--- src/rtl/tbird_lamp_seq.sv ---
// Thunderbird-style tail-light sequencer: LAMPS lamps per side lit inside-out,
// with a step prescaler, a brake overlay and hazard flashing. Outputs are registered.
module tbird_lamp_seq #(
    parameter int LAMPS    = 3,
    parameter int TICK_DIV = 4
) (
    input  logic             clock,
    input  logic             reset_b,
    input  logic             InL,
    input  logic             InR,
    input  logic             InH,
    input  logic             InB,
    output logic [LAMPS-1:0] L,
    output logic [LAMPS-1:0] R
);

    localparam int SW = $clog2(LAMPS + 1);
    localparam int CW = (TICK_DIV > 1) ? $clog2(TICK_DIV) : 1;

    typedef enum logic [2:0] {
        IDLE    = 3'd0,
        LEFT    = 3'd1,
        RIGHT   = 3'd2,
        HAZ_ON  = 3'd3,
        HAZ_OFF = 3'd4
    } state_t;

    state_t           state_q, state_d;
    logic [SW-1:0]    step_q,  step_d;
    logic [CW-1:0]    cnt_q,   cnt_d;
    logic [LAMPS-1:0] l_q,     l_d;
    logic [LAMPS-1:0] r_q,     r_d;

    logic             tick;
    logic             haz;
    state_t           req_state;
    logic [SW-1:0]    req_step;
    logic [LAMPS-1:0] therm;

    assign tick = (cnt_q == CW'(TICK_DIV - 1));
    assign haz  = InH | (InL & InR);

    always_comb begin
        req_state = IDLE;
        req_step  = '0;
        if (haz) begin
            req_state = HAZ_ON;
        end else if (InL) begin
            req_state = LEFT;
            req_step  = SW'(1);
        end else if (InR) begin
            req_state = RIGHT;
            req_step  = SW'(1);
        end
    end

    always_comb begin
        state_d = state_q;
        step_d  = step_q;
        case (state_q)
            IDLE: begin
                state_d = req_state;
                step_d  = req_step;
            end
            LEFT, RIGHT: begin
                // Hazard preempts immediately; a dropped turn request still runs out to step 0.
                if (haz) begin
                    state_d = HAZ_ON;
                    step_d  = '0;
                end else if (tick) begin
                    if (step_q == '0) begin
                        state_d = req_state;
                        step_d  = req_step;
                    end else if (step_q == SW'(LAMPS)) begin
                        step_d = '0;
                    end else begin
                        step_d = step_q + SW'(1);
                    end
                end
            end
            HAZ_ON: begin
                step_d = '0;
                if (tick) state_d = HAZ_OFF;
            end
            HAZ_OFF: begin
                step_d = '0;
                if (tick) state_d = haz ? HAZ_ON : IDLE;
            end
            default: begin
                state_d = IDLE;
                step_d  = '0;
            end
        endcase
    end

    always_comb begin
        if (state_d != state_q || state_d == IDLE || tick) cnt_d = '0;
        else                                                cnt_d = cnt_q + CW'(1);
    end

    // Lamps follow the next state so a change appears on the edge that samples it;
    // InB feeds the output register directly, which is the brake's one-clock latency.
    always_comb begin
        for (int i = 0; i < LAMPS; i++) therm[i] = (SW'(i) < step_d);
        l_d = '0;
        r_d = '0;
        case (state_d)
            IDLE: begin
                if (InB) begin
                    l_d = '1;
                    r_d = '1;
                end
            end
            LEFT: begin
                l_d = therm;
                if (InB) r_d = '1;
            end
            RIGHT: begin
                r_d = therm;
                if (InB) l_d = '1;
            end
            HAZ_ON: begin
                l_d = '1;
                r_d = '1;
            end
            default: begin
                l_d = '0;
                r_d = '0;
            end
        endcase
    end

    always_ff @(posedge clock or posedge reset_b) begin
        if (reset_b) begin
            state_q <= IDLE;
            step_q  <= '0;
            cnt_q   <= '0;
            l_q     <= '0;
            r_q     <= '0;
        end else begin
            state_q <= state_d;
            step_q  <= step_d;
            cnt_q   <= cnt_d;
            l_q     <= l_d;
            r_q     <= r_d;
        end
    end

    assign L = l_q;
    assign R = r_q;

endmodule

--- config.mk ---
export PLATFORM = ihp-sg13g2
export DESIGN_NAME = tbird_lamp_seq
export DESIGN_NICKNAME = d
export VERILOG_FILES = /design/src/rtl/tbird_lamp_seq.sv
export SDC_FILE = /design/constraint.sdc
export NUM_CORES = 1
export LEC_CHECK = 0
export ABC_AREA = 1
export BUFFER_PORTS_ARGS = -buffer_cell sg13g2_buf_4
export CAP_MARGIN = 20
export CORE_AREA = 35 35 98 101
export CTS_CLUSTER_SIZE = 8
export DETAILED_ROUTE_END_ITERATION = 6
export DIE_AREA = 0 0 133 136
export SYNTH_ARGS = -nofsm -noshare
export SYNTH_HDL_FRONTEND = slang
export SYNTH_SLANG_ARGS = --single-unit
--- constraint.sdc ---
create_clock -name clock -period 1 [get_ports clock]
set_input_delay 0.1 -clock clock [delete_from_list [all_inputs] [get_ports clock]]
set_output_delay 0.1 -clock clock [all_outputs]
set_load 0.005 [all_outputs]
--- ihp-sg13g2_excerpts/config.mk ---
# Excerpt of ihp-sg13g2/config.mk
# The design's config.mk overrides what is set with ?=.
export DONT_USE_CELLS += \
sg13g2_lgcp_1 \
sg13g2_sighold \
sg13g2_slgcp_1 \
sg13g2_dfrbp_2
export MIN_ROUTING_LAYER    ?= Metal2
export MAX_ROUTING_LAYER    ?= Metal5
--- ihp-sg13g2_excerpts/tech.lef ---
# Excerpt of ihp-sg13g2/lef/sg13g2_tech.lef
LAYER Metal1
  TYPE ROUTING ;
  DIRECTION HORIZONTAL ;
  PITCH 0.42 ;
  WIDTH 0.16 ;
END Metal1
LAYER Metal2
  TYPE ROUTING ;
  DIRECTION VERTICAL ;
  PITCH 0.48 ;
  WIDTH 0.20 ;
END Metal2
LAYER Metal3
  TYPE ROUTING ;
  DIRECTION HORIZONTAL ;
  PITCH 0.42 ;
  WIDTH 0.20 ;
END Metal3
LAYER Metal4
  TYPE ROUTING ;
  DIRECTION VERTICAL ;
  PITCH 0.48 ;
  WIDTH 0.20 ;
END Metal4
LAYER Metal5
  TYPE ROUTING ;
  DIRECTION HORIZONTAL ;
  PITCH 0.42 ;
  WIDTH 0.20 ;
END Metal5
# Excerpt of ihp-sg13g2/lef/sg13g2_stdcell.lef
SITE CoreSite
  CLASS CORE ;
  SIZE 0.48 BY 3.78 ;
END CoreSite
--- ihp-sg13g2_excerpts/setRC.tcl ---
# Excerpt of ihp-sg13g2/setRC.tcl
# Resistance in kohm and capacitance in pF, per um of wire. Final timing uses extracted values instead.
set_layer_rc -layer Metal2 -resistance 2.53519E-03 -capacitance 1.69121E-04
set_layer_rc -layer Metal3 -resistance 1.54329E-03 -capacitance 1.82832E-04
set_layer_rc -layer Metal4 -resistance 6.31424E-04 -capacitance 1.66454E-04
set_layer_rc -layer Metal5 -resistance 6.84051E-04 -capacitance 8.57431E-05
set_wire_rc -signal -resistance 2.07259E-03 -capacitance 1.73072E-04
set_wire_rc -clock -resistance 2.48603E-03 -capacitance 1.44812E-04
--- ihp-sg13g2_excerpts/cells.lib ---
/* Excerpt of the cell library that the flow read, with its values unchanged. It holds, for a
   selection of cell families, the type with the most total area after synthesis (run 1). It also
   covers part of the worst setup path after synthesis (run 1). Some of that path's arcs have their
   delay table, with only the index points near the path's slews and loads. Of an arc's conditions,
   only those that set its delay on the path are kept. Further tables are examples, with their first
   few index points only. Everything else is left out. */
/* ihp-sg13g2/lib/sg13g2_stdcell_typ_1p20V_25C.lib */
library (sg13g2_stdcell_typ_1p20V_25C) {
  delay_model : table_lookup;
  capacitive_load_unit (1,pf);
  leakage_power_unit : "1pW";
  time_unit : "1ns";
  voltage_unit : "1V";
  nom_temperature : 25;
  nom_voltage : 1.2;
  operating_conditions (sg13g2_stdcell_typ_1p20V_25C) {
    process : 1;
    temperature : 25;
    voltage : 1.2;
  }
  power_lut_template (POWER_7x7ds1) {
    variable_1 : input_transition_time;
    variable_2 : total_output_net_capacitance;
  }
  lu_table_template (TIMING_DELAY_7x7ds1) {
    variable_1 : input_net_transition;
    variable_2 : total_output_net_capacitance;
  }
  power_lut_template (passive_POWER_7x1ds1) {
    variable_1 : input_transition_time;
  }
  cell (sg13g2_a21oi_2) {
    area : 14.5152;
    cell_leakage_power : 228.946;
    pin (Y) {
      direction : "output";
      function : "!((A1*A2)+B1)";
    }
    pin (A1) {
      direction : "input";
      capacitance : 0.00581304;
    }
    pin (A2) {
      direction : "input";
      capacitance : 0.00608028;
    }
    pin (B1) {
      direction : "input";
      capacitance : 0.00564011;
    }
  }
  cell (sg13g2_dfrbpq_1) {
    area : 48.9888;
    cell_leakage_power : 510.516;
    pin (Q) {
      direction : "output";
      function : "IQ";
      timing () {
        related_pin : "CLK";
        timing_sense : non_unate;
        timing_type : rising_edge;
        cell_fall (TIMING_DELAY_7x7ds1) {
          index_1 ("0.0186, 0.0966, 0.174");
          index_2 ("0.001, 0.0234, 0.039");
          values ( \
            "0.154285, 0.209118, 0.243731", \
            "0.191894, 0.246853, 0.281603", \
            "0.217177, 0.272107, 0.306819" \
          );
        }
      }
    }
    pin (CLK) {
      direction : "input";
      capacitance : 0.00276968;
      internal_power () {
        rise_power (passive_POWER_7x1ds1) {
          index_1 ("0.0186, 0.0966, 0.174");
          values ( \
            "0.0110468, 0.0106605, 0.0106869" \
          );
        }
      }
    }
    pin (D) {
      direction : "input";
      capacitance : 0.00141962;
    }
    pin (RESET_B) {
      direction : "input";
      capacitance : 0.00508666;
    }
    ff (IQ,IQN) {
      clear : "RESET_B'";
      clocked_on : "CLK";
      next_state : "D";
    }
  }
  cell (sg13g2_inv_1) {
    area : 5.4432;
    cell_leakage_power : 63.0032;
    pin (Y) {
      direction : "output";
      function : "!(A)";
      timing () {
        related_pin : "A";
        timing_sense : negative_unate;
        timing_type : combinational;
        cell_fall (TIMING_DELAY_7x7ds1) {
          index_1 ("0.0186, 0.0966");
          index_2 ("0.001, 0.0234");
          values ( \
            "0.0198838, 0.0721482", \
            "0.0396842, 0.11785" \
          );
        }
      }
    }
    pin (A) {
      direction : "input";
      capacitance : 0.00286745;
    }
  }
  cell (sg13g2_nand2_1) {
    area : 7.2576;
    cell_leakage_power : 81.2456;
    pin (Y) {
      direction : "output";
      function : "!(A*B)";
      internal_power () {
        related_pin : "B";
        rise_power (POWER_7x7ds1) {
          index_1 ("0.0186, 0.0966");
          index_2 ("0.001, 0.0234, 0.039");
          values ( \
            "0.00191815, 0.00206323, 0.00203896", \
            "0.00176814, 0.00192937, 0.00193448" \
          );
        }
      }
    }
    pin (A) {
      direction : "input";
      capacitance : 0.00288593;
    }
    pin (B) {
      direction : "input";
      capacitance : 0.00297812;
    }
  }
  cell (sg13g2_nand2_2) {
    area : 10.8864;
    pin (Y) {
      direction : "output";
      function : "!(A*B)";
      timing () {
        related_pin : "B";
        timing_sense : negative_unate;
        timing_type : combinational;
        cell_fall (TIMING_DELAY_7x7ds1) {
          index_1 ("0.0186, 0.0966, 0.174");
          index_2 ("0.001, 0.0468");
          values ( \
            "0.0335398, 0.133185", \
            "0.0573555, 0.170153", \
            "0.0707263, 0.201703" \
          );
        }
      }
    }
    pin (A) {
      direction : "input";
      capacitance : 0.00559162;
    }
    pin (B) {
      direction : "input";
      capacitance : 0.00571313;
    }
  }
  cell (sg13g2_nor2b_2) {
    area : 12.7008;
    pin (Y) {
      direction : "output";
      function : "!(A+!B_N)";
      timing () {
        related_pin : "A";
        timing_sense : negative_unate;
        timing_type : combinational;
        cell_rise (TIMING_DELAY_7x7ds1) {
          index_1 ("0.0186, 0.0966");
          index_2 ("0.001, 0.0468, 0.078");
          values ( \
            "0.0307219, 0.166918, 0.257092", \
            "0.0513053, 0.202243, 0.292557" \
          );
        }
      }
    }
    pin (A) {
      direction : "input";
      capacitance : 0.00567165;
    }
    pin (B_N) {
      direction : "input";
      capacitance : 0.00268047;
    }
  }
  cell (sg13g2_o21ai_1) {
    area : 9.072;
    pin (Y) {
      direction : "output";
      function : "!((A1+A2)*B1)";
      timing () {
        related_pin : "B1";
        timing_sense : negative_unate;
        timing_type : combinational;
        when : "(!A1 * A2)";
        cell_rise (TIMING_DELAY_7x7ds1) {
          index_1 ("0.0186, 0.0966");
          index_2 ("0.001, 0.0234, 0.039");
          values ( \
            "0.0262113, 0.103863, 0.156151", \
            "0.049992, 0.147256, 0.200681" \
          );
        }
      }
    }
    pin (A1) {
      direction : "input";
      capacitance : 0.00337155;
    }
    pin (A2) {
      direction : "input";
      capacitance : 0.0033406;
    }
    pin (B1) {
      direction : "input";
      capacitance : 0.00320963;
    }
  }
}
Word-level counts from Yosys, hierarchy flattened

Index checks and enable logic that the tools add are counted.
Widths: inputs -> output; s select.

Output and inout port bits: 6
Bits in registers: 13
Memories: 0
Bits in latches: 0
Memory bits (read-only): 0
Input bits: 6
Bits in writable memories: 0

Add/subtract/negate cells: 2
Shift-type cells: 0
Multiply operators: 0
Bitwise logic cells: 2
Eq/ne operators: 10
Reductions and logical operators: 8
Muxes and demuxes: 22
Magnitude comparators: 3
Div/mod/pow operators: 0

Operators with widths:

| operator            | count |
|---|---|
| $mux 2              | 9 |
| $mux 3              | 6 |
| $pmux 3 s3          | 2 |
| $eq 3x2->1 const B  | 4 |
| $pmux 3 s4          | 1 |
| $eq 3x1->1 const B  | 2 |
| $logic_not 3->1     | 2 |
| $reduce_or 2->1     | 3 |
| $add 2x1->2 const B | 2 |
| $eq 2x2->1 const B  | 2 |
| $lt 1x2->1 const A  | 2 |
| $pmux 2 s2          | 1 |
| $eq 3x3->1 const B  | 1 |
| $mux 1              | 3 |
| $ne 3x3->1          | 1 |
| $logic_not 2->1     | 1 |
| $logic_or 1x1->1    | 2 |
| $lt 2x2->1 const A  | 1 |
| $and 1x1->1         | 1 |
| $or 1x1->1          | 1 |

Depth between registers and ports, before layout

Gate-level depths: netlist (run 1).

Depth after elaboration: 11
Mapped depth: 11
Gate-level depth less buffers: 11

Least setup slack after synthesis (run 1)

No wires, ideal clock.

Path kind: register -> register
Start: register state_q[1]
End: register cnt_q[0]
Cell stages (with the launch flop): 11
Arrival: 0.831 ns
Path buffers: 0
Path slack: 0.050 ns
Required time: 0.881 ns
Library setup time: 0.119 ns
Cell sequence: dfrbpq_1 -> nor2_2 -> nand2b_1 -> inv_1 -> o21ai_1 -> nand2_1 -> nor2_2 -> nand2_2 -> nand2_1 -> nand2_2 -> nor2b_2

Longest elaborated chain between the ends: 8

Ends and longest elaborated chain:

| element                                              | RTL line | source |
|---|---|---|
| start, declared                                      | 28       | `state_t state_q, state_d;` |
| start signal, assigned                               | 141      | `state_q <= state_d;` |
| $mux 3                                               | 71       | `if (step_q == '0) begin` |
| $mux 3                                               | 70       | `end else if (tick) begin` |
| $mux 3                                               | 67       | `if (haz) begin` |
| $pmux 3 s4                                           | 60       | `case (state_q)` |
| $ne 3x3->1 / $logic_not 3->1 (equally long branches) | 97       | `if (state_d != state_q \|\| state_d == IDLE \|\| tick) cnt_d = '0;` |
| $logic_or 1x1->1 * (2 in series)                     | 97       |  |
| $mux 2 *                                             | 97       |  |
| named net cnt_d[0]                                   | 30       | `logic [CW-1:0] cnt_q, cnt_d;` |
| end signal, assigned                                 | 143      | `cnt_q <= cnt_d;` |
| end, declared                                        | 30       |  |

Mark *: on every way through the listed nets, which the timed path passes. The rest lies on a longest branch.

Worst setup path after layout (run 1)

Start: register cnt_q[1]
End: register r_q[2], in the netlist R[2]

Longest elaborated chain between the ends: 7

Ends and longest elaborated chain:

| element                                              | RTL line | source |
|---|---|---|
| $eq 2x2->1 *                                         | 40       | `assign tick = (cnt_q == CW'(TICK_DIV - 1));` |
| $mux 3                                               | 70       |  |
| $mux 3                                               | 67       |  |
| $pmux 3 s4 *                                         | 60       |  |
| named net state_d[1]                                 | 28       |  |
| $eq 3x1->1 / $logic_not 3->1 (equally long branches) | 107      | `case (state_d)` |
| $reduce_or 2->1 (no line)                            | --       |  |
| $pmux 3 s3 *                                         | 107      |  |
| named net r_d[2]                                     | 32       | `logic [LAMPS-1:0] r_q, r_d;` |
| end signal, assigned                                 | 145      | `r_q <= r_d;` |
| end, declared                                        | 32       |  |

Marks and branches as above.

Cells and area after synthesis (run 1), for the excerpt's cell types

Instances and area:

| cell type        | count | area of all instances (um2) |
|---|---|---|
| dfrbpq_1         | 13    | 636.9 |
| nand2_1          | 20    | 145.2 |
| nand2_2          | 9     | 98.0 |
| inv_1            | 12    | 65.3 |
| a21oi_2          | 4     | 58.1 |
| o21ai_1          | 5     | 45.4 |
| nor2b_2          | 3     | 38.1 |
| other types (12) | 27    | 259.5 |
| all cells        | 93    | 1,346.3 |

Slew, load and delay along the worst setup path after synthesis (run 1)

No wires, ideal clock.

Path kind: register -> register
Clock arrival at the launching flip-flop: 0.0000 ns

Arcs:

| cell type | pins     | edge in and out | input transition (ns) | load capacitance (pF) | cell delay (ns) |
|---|---|---|---|---|---|
| dfrbpq_1  | CLK -> Q | rise -> fall    | 0.0000                | 0.0231                | 0.1993 |
| nor2_2    | A -> Y   | fall -> rise    | 0.0777                | 0.0087                | 0.0820 |
| nand2b_1  | A_N -> Y | rise -> rise    | 0.0607                | 0.0117                | 0.1015 |
| inv_1     | A -> Y   | rise -> fall    | 0.0665                | 0.0031                | 0.0385 |
| o21ai_1   | B1 -> Y  | fall -> rise    | 0.0255                | 0.0031                | 0.0357 |
| nand2_1   | B -> Y   | rise -> fall    | 0.0710                | 0.0055                | 0.0718 |
| nor2_2    | B -> Y   | fall -> rise    | 0.0483                | 0.0178                | 0.0939 |
| nand2_2   | B -> Y   | rise -> fall    | 0.0938                | 0.0060                | 0.0687 |
| nand2_1   | A -> Y   | fall -> rise    | 0.0380                | 0.0057                | 0.0425 |
| nand2_2   | A -> Y   | rise -> fall    | 0.0411                | 0.0110                | 0.0571 |
| nor2b_2   | A -> Y   | fall -> rise    | 0.0503                | 0.0014                | 0.0404 |

Arrival: 0.8314 ns
Required time: 0.8809 ns
Path slack: 0.0495 ns

==> results.toml, run 1 <==
[status]
violations = "setup timing"
status = "finished with violations"

[clock_network]
clk_path_buf_depth = 2
clockRootBuffer = "buf_2"
cts_buffers = 3
cts_tree = "done"
ctsHtreeMaxLevel = 1
clock_latency_ps = 180
cts.sinks = 13
hold_buffers = 0
clk_pin_slew_ps = 80

[hold_path]
whs_path_depth = 4
hp-start = "InB"
hold_end = "L[1]$_DFF_PP0_"
hold_path_class = "in2reg"

[routing]
dr.pass1.iters = 4
ant_nets = 0
drtIter0Drc = 13
wirelength_mm = 2.69
vias = 680
vias_per_cell = 5.19
drt-wirelength-per-cell_um = 20.5
drc = 0

[worst_setup_path]
cp_cell_sequence = "nand2_2, buf_1, buf_1, nor2_1, nand2_1, nand2_2, nor2_2, nand2_2, o21ai_1, nand2_1"
required_ps = 1060
path_max_fanout = 5
cpPeakStageDelay_ps = 200
reg2reg_to = "R[2]$_DFF_PP0_"
cp-end-kind = "flop"
critPathLaunchType = "flop"
critPathMostFrequentCell = "nand2_2"
path_class = "reg2reg"
r2r_start = "cnt_q[1]$_DFF_PP0_"
slowest_stage = "dfrbpq_2"
crit_arrival_ps = 1140
critPathBufInv = 2
ff2ff_path_depth = 10
r2r_setup_slack_ps = -80
crit_cells = 10
critPathTopFamily = "simple AND/OR/NAND/NOR gates"

[placement]
dp_slack_ps = -74.4
io_buffers = 11
place_congestion = 0.462
hpwlAfterDp_mm = 2.16

[grt]
grtUsagemetal3_pct = 3.03
grt_max_degree = 9
gr-usage-all-layers_pct = 1.98
globalRoute.totalOverflow = 0
grt_util_metal2_pct = 5.15
grt_pass1_wl_mm = 4.07
busiest_layer = "Metal2"
grt_antenna_before_repair = 0
grt_pass1_vias = 686
use_metal4_pct = 0

[floorplanning]
die_w_um = 133
io_pins = 12
die-area_um2 = 18100
rows = 16
core_um2 = 3800
start_util_pct = 35.4
tap_cells = 0
fp.dieH_um = 136

[job]
cap_violations = 0

[final_layout]
nets = 138
layout_commonest_cell = "buf_1"
area_growth_pct = 28.7
mostFrequentLayoutCells = "22 x buf_1, 19 x nand2_1, 13 x inv_1"
drive_gt1_share_pct = 35.1
antennaDiodeCount = 0

[timing]
fmax_mhz = 924
finalCriticalPeriod_ps = 1080
skew_ps = 5.32
drv_fanout = 0
setup_viol = 8
rsz0062_at_grt = "yes"
setup_ws_ps = -82.3
slew_headroom_pct = 93.4
slew_viol_final = 0
hold_viol_final = 0
period_share_pct = 108
tightest_slew_ps = 166

[synth]
synth_top_area_share_pct = 47.3
synth-warning-count = 1
synth_area_leaders = "dfrbpq_1 47%, nand2_1 11%, nand2_2 7.3%"
ys_seq_elements = 13
synth_area_um2 = 1350
yosysTopAreaCell = "dfrbpq_1"
netlist_instances = 93
ys_seq_area_share_pct = 47.3
syn-num-nets = 99
synth_cell_types = 19
avgSynthCellArea_um2 = 14.5

[power_and_ir_drop]
finalPower_mw = 2.36
p_per_area_nw_per_um2 = 1360
p_leak_nw = 138
peakVddDrop_mv = 16.6
## metrics by stage
| stage | TNS, ps | area, µm² | util (%) | instances | hold slack [ps] |
|---|---|---|---|---|---|
| after floorplan | 0 | 1350 | - | 93 | 255 |
| after global placement | -333 | 1630 | 42.9 | 121 | 324 |
| after detailed placement | -514 | 1630 | 42.9 | 121 | 324 |
| after CTS | -569 | 1720 | 45.2 | 131 | 194 |
| after global routing | -1260 | 1730 | 45.6 | 131 | 191 |
| final | -576 | 1730 | 45.6 | 131 | 196 |
## timing repair
item / in CTS / in global routing
setup buffers: 6 / 1
pin swaps: 8 / 5
setup endpoints to repair: 8 / 11
gates resized for setup: 4 / 4
## power breakdown
| group | switching [mW] | internal (mW) |
|---|---|---|
| registers | 0.0737 | 1.02 |
| logic | 0.600 | 0.497 |
| clock network | 0.108 | 0.0634 |
| total | 0.781 | 1.58 |
## worst min-delay path, cell delays in order
cell	delay, ps
buf_4	60
nand2b_1	90
nand2_2	60
nand2_1	40
## flip-flops by register name, summed over array words and instances, names as in the netlist
signal,count
R,3
step_q,2
L,3
cnt_q,2
state_q,3
## logic make-up after synthesis
logic type      share of synthesized area [%]
compound gates                           9.70
buf+inv                                  6.20
simple gates                             35.7
flops                                    47.3
xor+xnor                                 1.08
## Yosys cell counts
master,count
nor2_2,4
inv_2,1
nor2b_1,1
xor2_1,1
nand2_2,9
nor2_1,2
nand2b_1,6
dfrbpq_1,13
nand2_1,20
inv_1,12
inv_4,1
o21ai_1,5
nor3_1,2
a21oi_1,3
a21oi_2,4
or2_1,1
nand3_1,4
nand2b_2,1
nor2b_2,3
## worst max-delay path by stage
stage                               startpoint            endpoint  slack (ps)
after global routing        cnt_q[1]$_DFF_PP0_      R[2]$_DFF_PP0_        -180
after floorplan           state_q[1]$_DFF_PP0_  cnt_q[0]$_DFF_PP0_          50
after CTS                   cnt_q[0]$_DFF_PP0_      L[2]$_DFF_PP0_         -80
after detailed placement  state_q[1]$_DFF_PP0_      R[1]$_DFF_PP0_         -70
final                       cnt_q[1]$_DFF_PP0_      R[2]$_DFF_PP0_         -80
after global placement      cnt_q[1]$_DFF_PP0_      R[2]$_DFF_PP0_         -50
## final cells by class
class | count | area [µm²]
clock buffers | 3 | 27.2
multi-input cells | 66 | 642
clock inverters | 1 | 5.44
repair buffers | 34 | 328
flip-flops and latches | 13 | 646
inverters | 14 | 83.5
fillers | 243 | 2070
## per-layer routing
metal   vias up  wire length, µm
Metal2      300             1560
Metal1      372                -
Metal5        -                0
Metal3        8             1100
Metal4        0               23
(Power assumes the default switching activity.)
==> inputs of run 2 (changes only) <==
SETUP_SLACK_MARGIN = 0.5   (was not set)
clock period = 1.4 ns   (was 1 ns; I/O delays follow)
==> run 2 against run 1 <==
The flow now finishes without violations; clock skew decreased by 5.1 ps; register-to-register slack improved by 400 ps; critical path depth decreased by 1; via count decreased by 5.1%; worst hold slack improved by 39 ps; utilization decreased by 1.1 points; largest cell class is now multi-input combinational cells; largest power group is now combinational cells.
==> results.toml, run 2 (synthesized netlist as in run 1, its figures left out) <==
[final_layout]
regArea_um2 = 644
n_fill_cell = 258
layout_commonest_cell = "nand2_1"
mostFrequentLayoutCells = "18 x nand2_1, 12 x inv_1, 12 x buf_1"
area_growth_pct = 25.5
antennaDiodeCount = 0
drive_gt1_share_pct = 41.8
final_area_um2 = 1690
multi_input_comb_area_um2 = 662
nets = 129

[timing]
slew_headroom_pct = 91.0
hold_viol_final = 0
finalCriticalPeriod_ps = 1090
fmax_mhz = 922
skew_ps = 0.183
setup_ws_ps = 315
rsz0062_at_grt = "yes"
tightest_slew_ps = 225
setup_viol = 0
period_share_pct = 77.5
drv_fanout = 0
slew_viol_final = 0
tns_ps = 0

[floorplanning]
tap_cells = 0
rows = 16
fp.dieH_um = 136
die-area_um2 = 18100
die_w_um = 133
start_util_pct = 35.4
io_pins = 12
core_um2 = 3800

[routing]
wl_metal2_mm = 1.41
vias_per_cell = 5.29
drtIter0Drc = 17
drc = 0
drt-wirelength-per-cell_um = 20.4
metal4_length_um = 35
ant_nets = 0
vias = 645
wirelength_mm = 2.49
top_layer = "Metal4"
dr_wl_metal3_mm = 1.04
dr.pass1.iters = 4

[grt]
grt_pass1_vias = 660
grt_pass1_wl_mm = 3.84
grt_max_degree = 9
globalRoute.totalOverflow = 0
grt_antenna_before_repair = 0
gr-usage-all-layers_pct = 1.85

[worst_setup_path]
path_max_fanout = 5
crit_arrival_ps = 1140
path_class = "reg2reg"
cp-end-kind = "flop"
critPathLaunchType = "flop"
critPathLaunch = "state_q[1]$_DFF_PP0_"
r2r_start = "state_q[1]$_DFF_PP0_"
required_ps = 1450

[clock_network]
clockRootBuffer = "buf_2"
ctsHtreeMaxLevel = 1
clk_path_buf_depth = 2
cts_buffers = 3
cts.sinks = 13
clk_pin_slew_ps = 70
clock_latency_ps = 170
hold_buffers = 0
cts_tree = "done"

[hold_path]
hold_path_class = "in2reg"
hp-start = "InB"

[placement]
hpwlAfterDp_mm = 1.96
io_buffers = 11
place_congestion = 0.469
dp_slack_ps = 310
postPlaceCellArea_um2 = 1520

[job]
cap_violations = 0

[power_and_ir_drop]
p_leak_nw = 137
finalPower_mw = 1.70
peakVddDrop_mv = 6.08
p_per_area_nw_per_um2 = 1010

[status]
status = "completed"
## run 2: final cells by class
class / count / area share (%)
Clock inverter: 1 / 0.322
Timing Repair Buffer: 25 / 15.7
Sequential cell: 13 / 38.1
Clock buffer: 3 / 1.61
Inverter: 14 / 5.05
Multi-Input combinational cell: 66 / 39.2
## run 2: power breakdown
group | internal [mW] | total (mW) | switching (mW)
logic | 0.368 | 0.805 | 0.437
clock network | 0.0452 | 0.118 | 0.0724
registers | 0.729 | 0.778 | 0.0491
total | 1.14 | 1.70 | 0.559
## run 2: layer usage
layer	up-vias	global-route usage (%)
Metal5	-	0
Metal3	8	2.95
Metal2	283	4.67
Metal4	0	0
Metal1	354	-
## run 2: stage by stage
step | hold slack, ps | cells | utilization (%)
finish | 235 | 122 | 44.4
global route | 233 | 122 | 44.4
CTS | 231 | 116 | 42.4
detailed placement | 338 | 105 | 39.8
global placement | 334 | 105 | 39.8
floorplan | 295 | 93 | -
## run 2: worst max-delay path: stages, from the launching register on
cell      delay, ps
dfrbpq_2        230
a21oi_2          90
inv_2            40
o21ai_1          90
nand2_1          60
nand2_2          60
nor2_2          130
nand2_2         100
o21ai_1          90
nand2_1          80
## run 2: what timing repair did
action | 4_1_cts | 5_1_grt
pin swaps | 9 | 15
setup buffers | 7 | 6
endpoints found under the setup margin | 9 | 12
gates resized for setup | 4 | 9
## run 2: worst paths after layout
check / endpoint / slack [ps] / cells past startpoint
worst max-delay path: R[1]$_DFF_PP0_ / 310 / 9
worst min-delay path: R[2]$_DFF_PP0_ / 230 / 3
worst max register to register: R[1]$_DFF_PP0_ / 310 / 9
worst min register to register: cnt_q[0]$_DFF_PP0_ / 360 / 2
max in group asynchronous: cnt_q[0]$_DFF_PP0_ / 840 / 3
min in group asynchronous: state_q[1]$_DFF_PP0_ / 270 / 2
==> inputs of run 3 (changes only) <==
clock period = 1 ns   (was 1.4 ns; I/O delays follow)
==> run 3 against run 2 <==
The flow now finishes with violations (setup timing); first-iteration DRC count is 24% higher; utilization grew 5.2 points; critical path depth is 2 higher; clock-buffer cell count is the same; total power rose by 53%; largest power group unchanged.
==> results.toml, run 3 (synthesized netlist as in run 1, its figures left out) <==
[status]
status = "finished with violations"
violations = "setup timing"

[routing]
wl_metal2_mm = 1.47
metal4_length_um = 2
dr.pass1.iters = 3
ant_nets = 0
top_layer = "Metal4"
drc = 0
dr_wl_metal3_mm = 1.07
wirelength_mm = 2.54
drt-wirelength-per-cell_um = 18.1
vias_per_cell = 4.85
vias = 679
drtIter0Drc = 21

[grt]
gr-usage-all-layers_pct = 1.93
grt_max_degree = 9
grt_pass1_vias = 719
grt_pass1_wl_mm = 4.05
grt_antenna_before_repair = 0
globalRoute.totalOverflow = 0

[final_layout]
area_growth_pct = 40.2
antennaDiodeCount = 0
regArea_um2 = 644
n_fill_cell = 228
layout_commonest_cell = "buf_1"
drive_gt1_share_pct = 40.7
nets = 147
final_cells = 140
multi_input_comb_area_um2 = 662
mostFrequentLayoutCells = "27 x buf_1, 16 x nand2_1, 13 x nand2_2"

[worst_setup_path]
r2r_start = "cnt_q[0]$_DFF_PP0_"
cp-end-kind = "flop"
crit_arrival_ps = 1120
path_max_fanout = 4
slowest_stage = "dfrbpq_1"
critPathLaunchType = "flop"
cp_cell_sequence = "nand2_2, inv_4, nand2_2, o21ai_1, buf_1, nand2_2, nand3_1, nand2_2, nand2_1, nand2_2, nor2b_2"
critPathLaunch = "cnt_q[0]$_DFF_PP0_"
critPathMostFrequentCell = "nand2_2"
r2r_setup_slack_ps = -70
cpPeakStageDelay_ps = 200
path_class = "reg2reg"
required_ps = 1050

[clock_network]
cts_tree = "done"
clk_path_buf_depth = 2
ctsHtreeMaxLevel = 1
hold_buffers = 0
clock_latency_ps = 170
clk_pin_slew_ps = 70
clockRootBuffer = "buf_2"
cts_buffers = 3
cts.sinks = 13

[placement]
io_buffers = 11
dpl.cell_count = 121
place_congestion = 0.468
hpwlAfterDp_mm = 2.03

[hold_path]
hold_path_class = "in2reg"
hp-start = "InB"

[floorplanning]
tap_cells = 0
fp.dieH_um = 136
die_w_um = 133
die-area_um2 = 18100
io_pins = 12
core_um2 = 3800
start_util_pct = 35.4
rows = 16

[timing]
finalCriticalPeriod_ps = 1070
fmax_mhz = 936
tightest_slew_ps = 151
rsz0062_at_grt = "yes"
slew_headroom_pct = 94.0
setup_ws_ps = -68.3
hold_viol_final = 0
drv_fanout = 0
slew_viol_final = 0
period_share_pct = 107
setup_viol = 8
whs_ps = 190
skew_ps = 5.12

[power_and_ir_drop]
p_leak_nw = 133
peakVddDrop_mv = 13.9
finalPower_mw = 2.61
p_per_area_nw_per_um2 = 1380

[job]
cap_violations = 0
[run 3: cell types whose count changed in the layout (fill, tap and decap cells not counted), sizes merged]
cell,change
buf,+18
[run 3: worst paths after layout]
path / endpoint / cells after the start
max: cnt_q[1]$_DFF_PP0_ / 11
min: R[0]$_DFF_PP0_ / 3
max reg2reg: cnt_q[1]$_DFF_PP0_ / 11
min reg2reg: cnt_q[1]$_DFF_PP0_ / 3
max in group asynchronous: cnt_q[0]$_DFF_PP0_ / 3
min in group asynchronous: L[1]$_DFF_PP0_ / 2
[run 3: area by class of cell]
type | count | area share, %
Sequential cell | 13 | 34.1
Inverter | 14 | 4.90
Clock buffer | 3 | 1.44
Timing Repair Buffer | 43 | 24.1
Clock inverter | 1 | 0.288
Multi-Input combinational cell | 66 | 35.1
[run 3: power breakdown]
group          switching (mW)  total [mW]  internal (mW)
logic                   0.638        1.34          0.698
clock network           0.102       0.166         0.0633
registers              0.0858        1.11           1.02
total                   0.826        2.61           1.78
[run 3: through the flow]
stage          setup slack (ps)  instance area, µm²  setup TNS [ps]  util, %
2_1_floorplan              64.0                1360               0        -
3_5_place_dp              -59.7                1650            -438     43.4
6_report                  -68.3                1890            -447     49.6
3_3_place_gp              -19.7                1650           -85.2     43.4
4_1_cts                   -50.9                1830            -355     48.1
5_1_grt                    -158                1890           -1110     49.6
[run 3: timing repair]
| item | 4_1_cts | 5_1_grt |
|---|---|---|
| setup buffers | 12 | 3 |
| gates resized for setup | 9 | 11 |
| endpoints found under the setup margin | 19 | 19 |
| hold endpoints to repair | 0 | 0 |
| pin swaps | 10 | 13 |
[run 3: worst max-delay path, delay by kind of cell, from the launching register on]
family          cells  cell delay [ps]
compound gates      1              110
buf+inv             2              150
flops               1              200
simple gates        8              490
[run 3: metal layers]
layer | GRT usage, % | up-vias
Metal1 | - | 390
Metal2 | 4.92 | 287
Metal3 | 3.03 | 2
Metal4 | 0 | 0
Metal5 | 0 | -
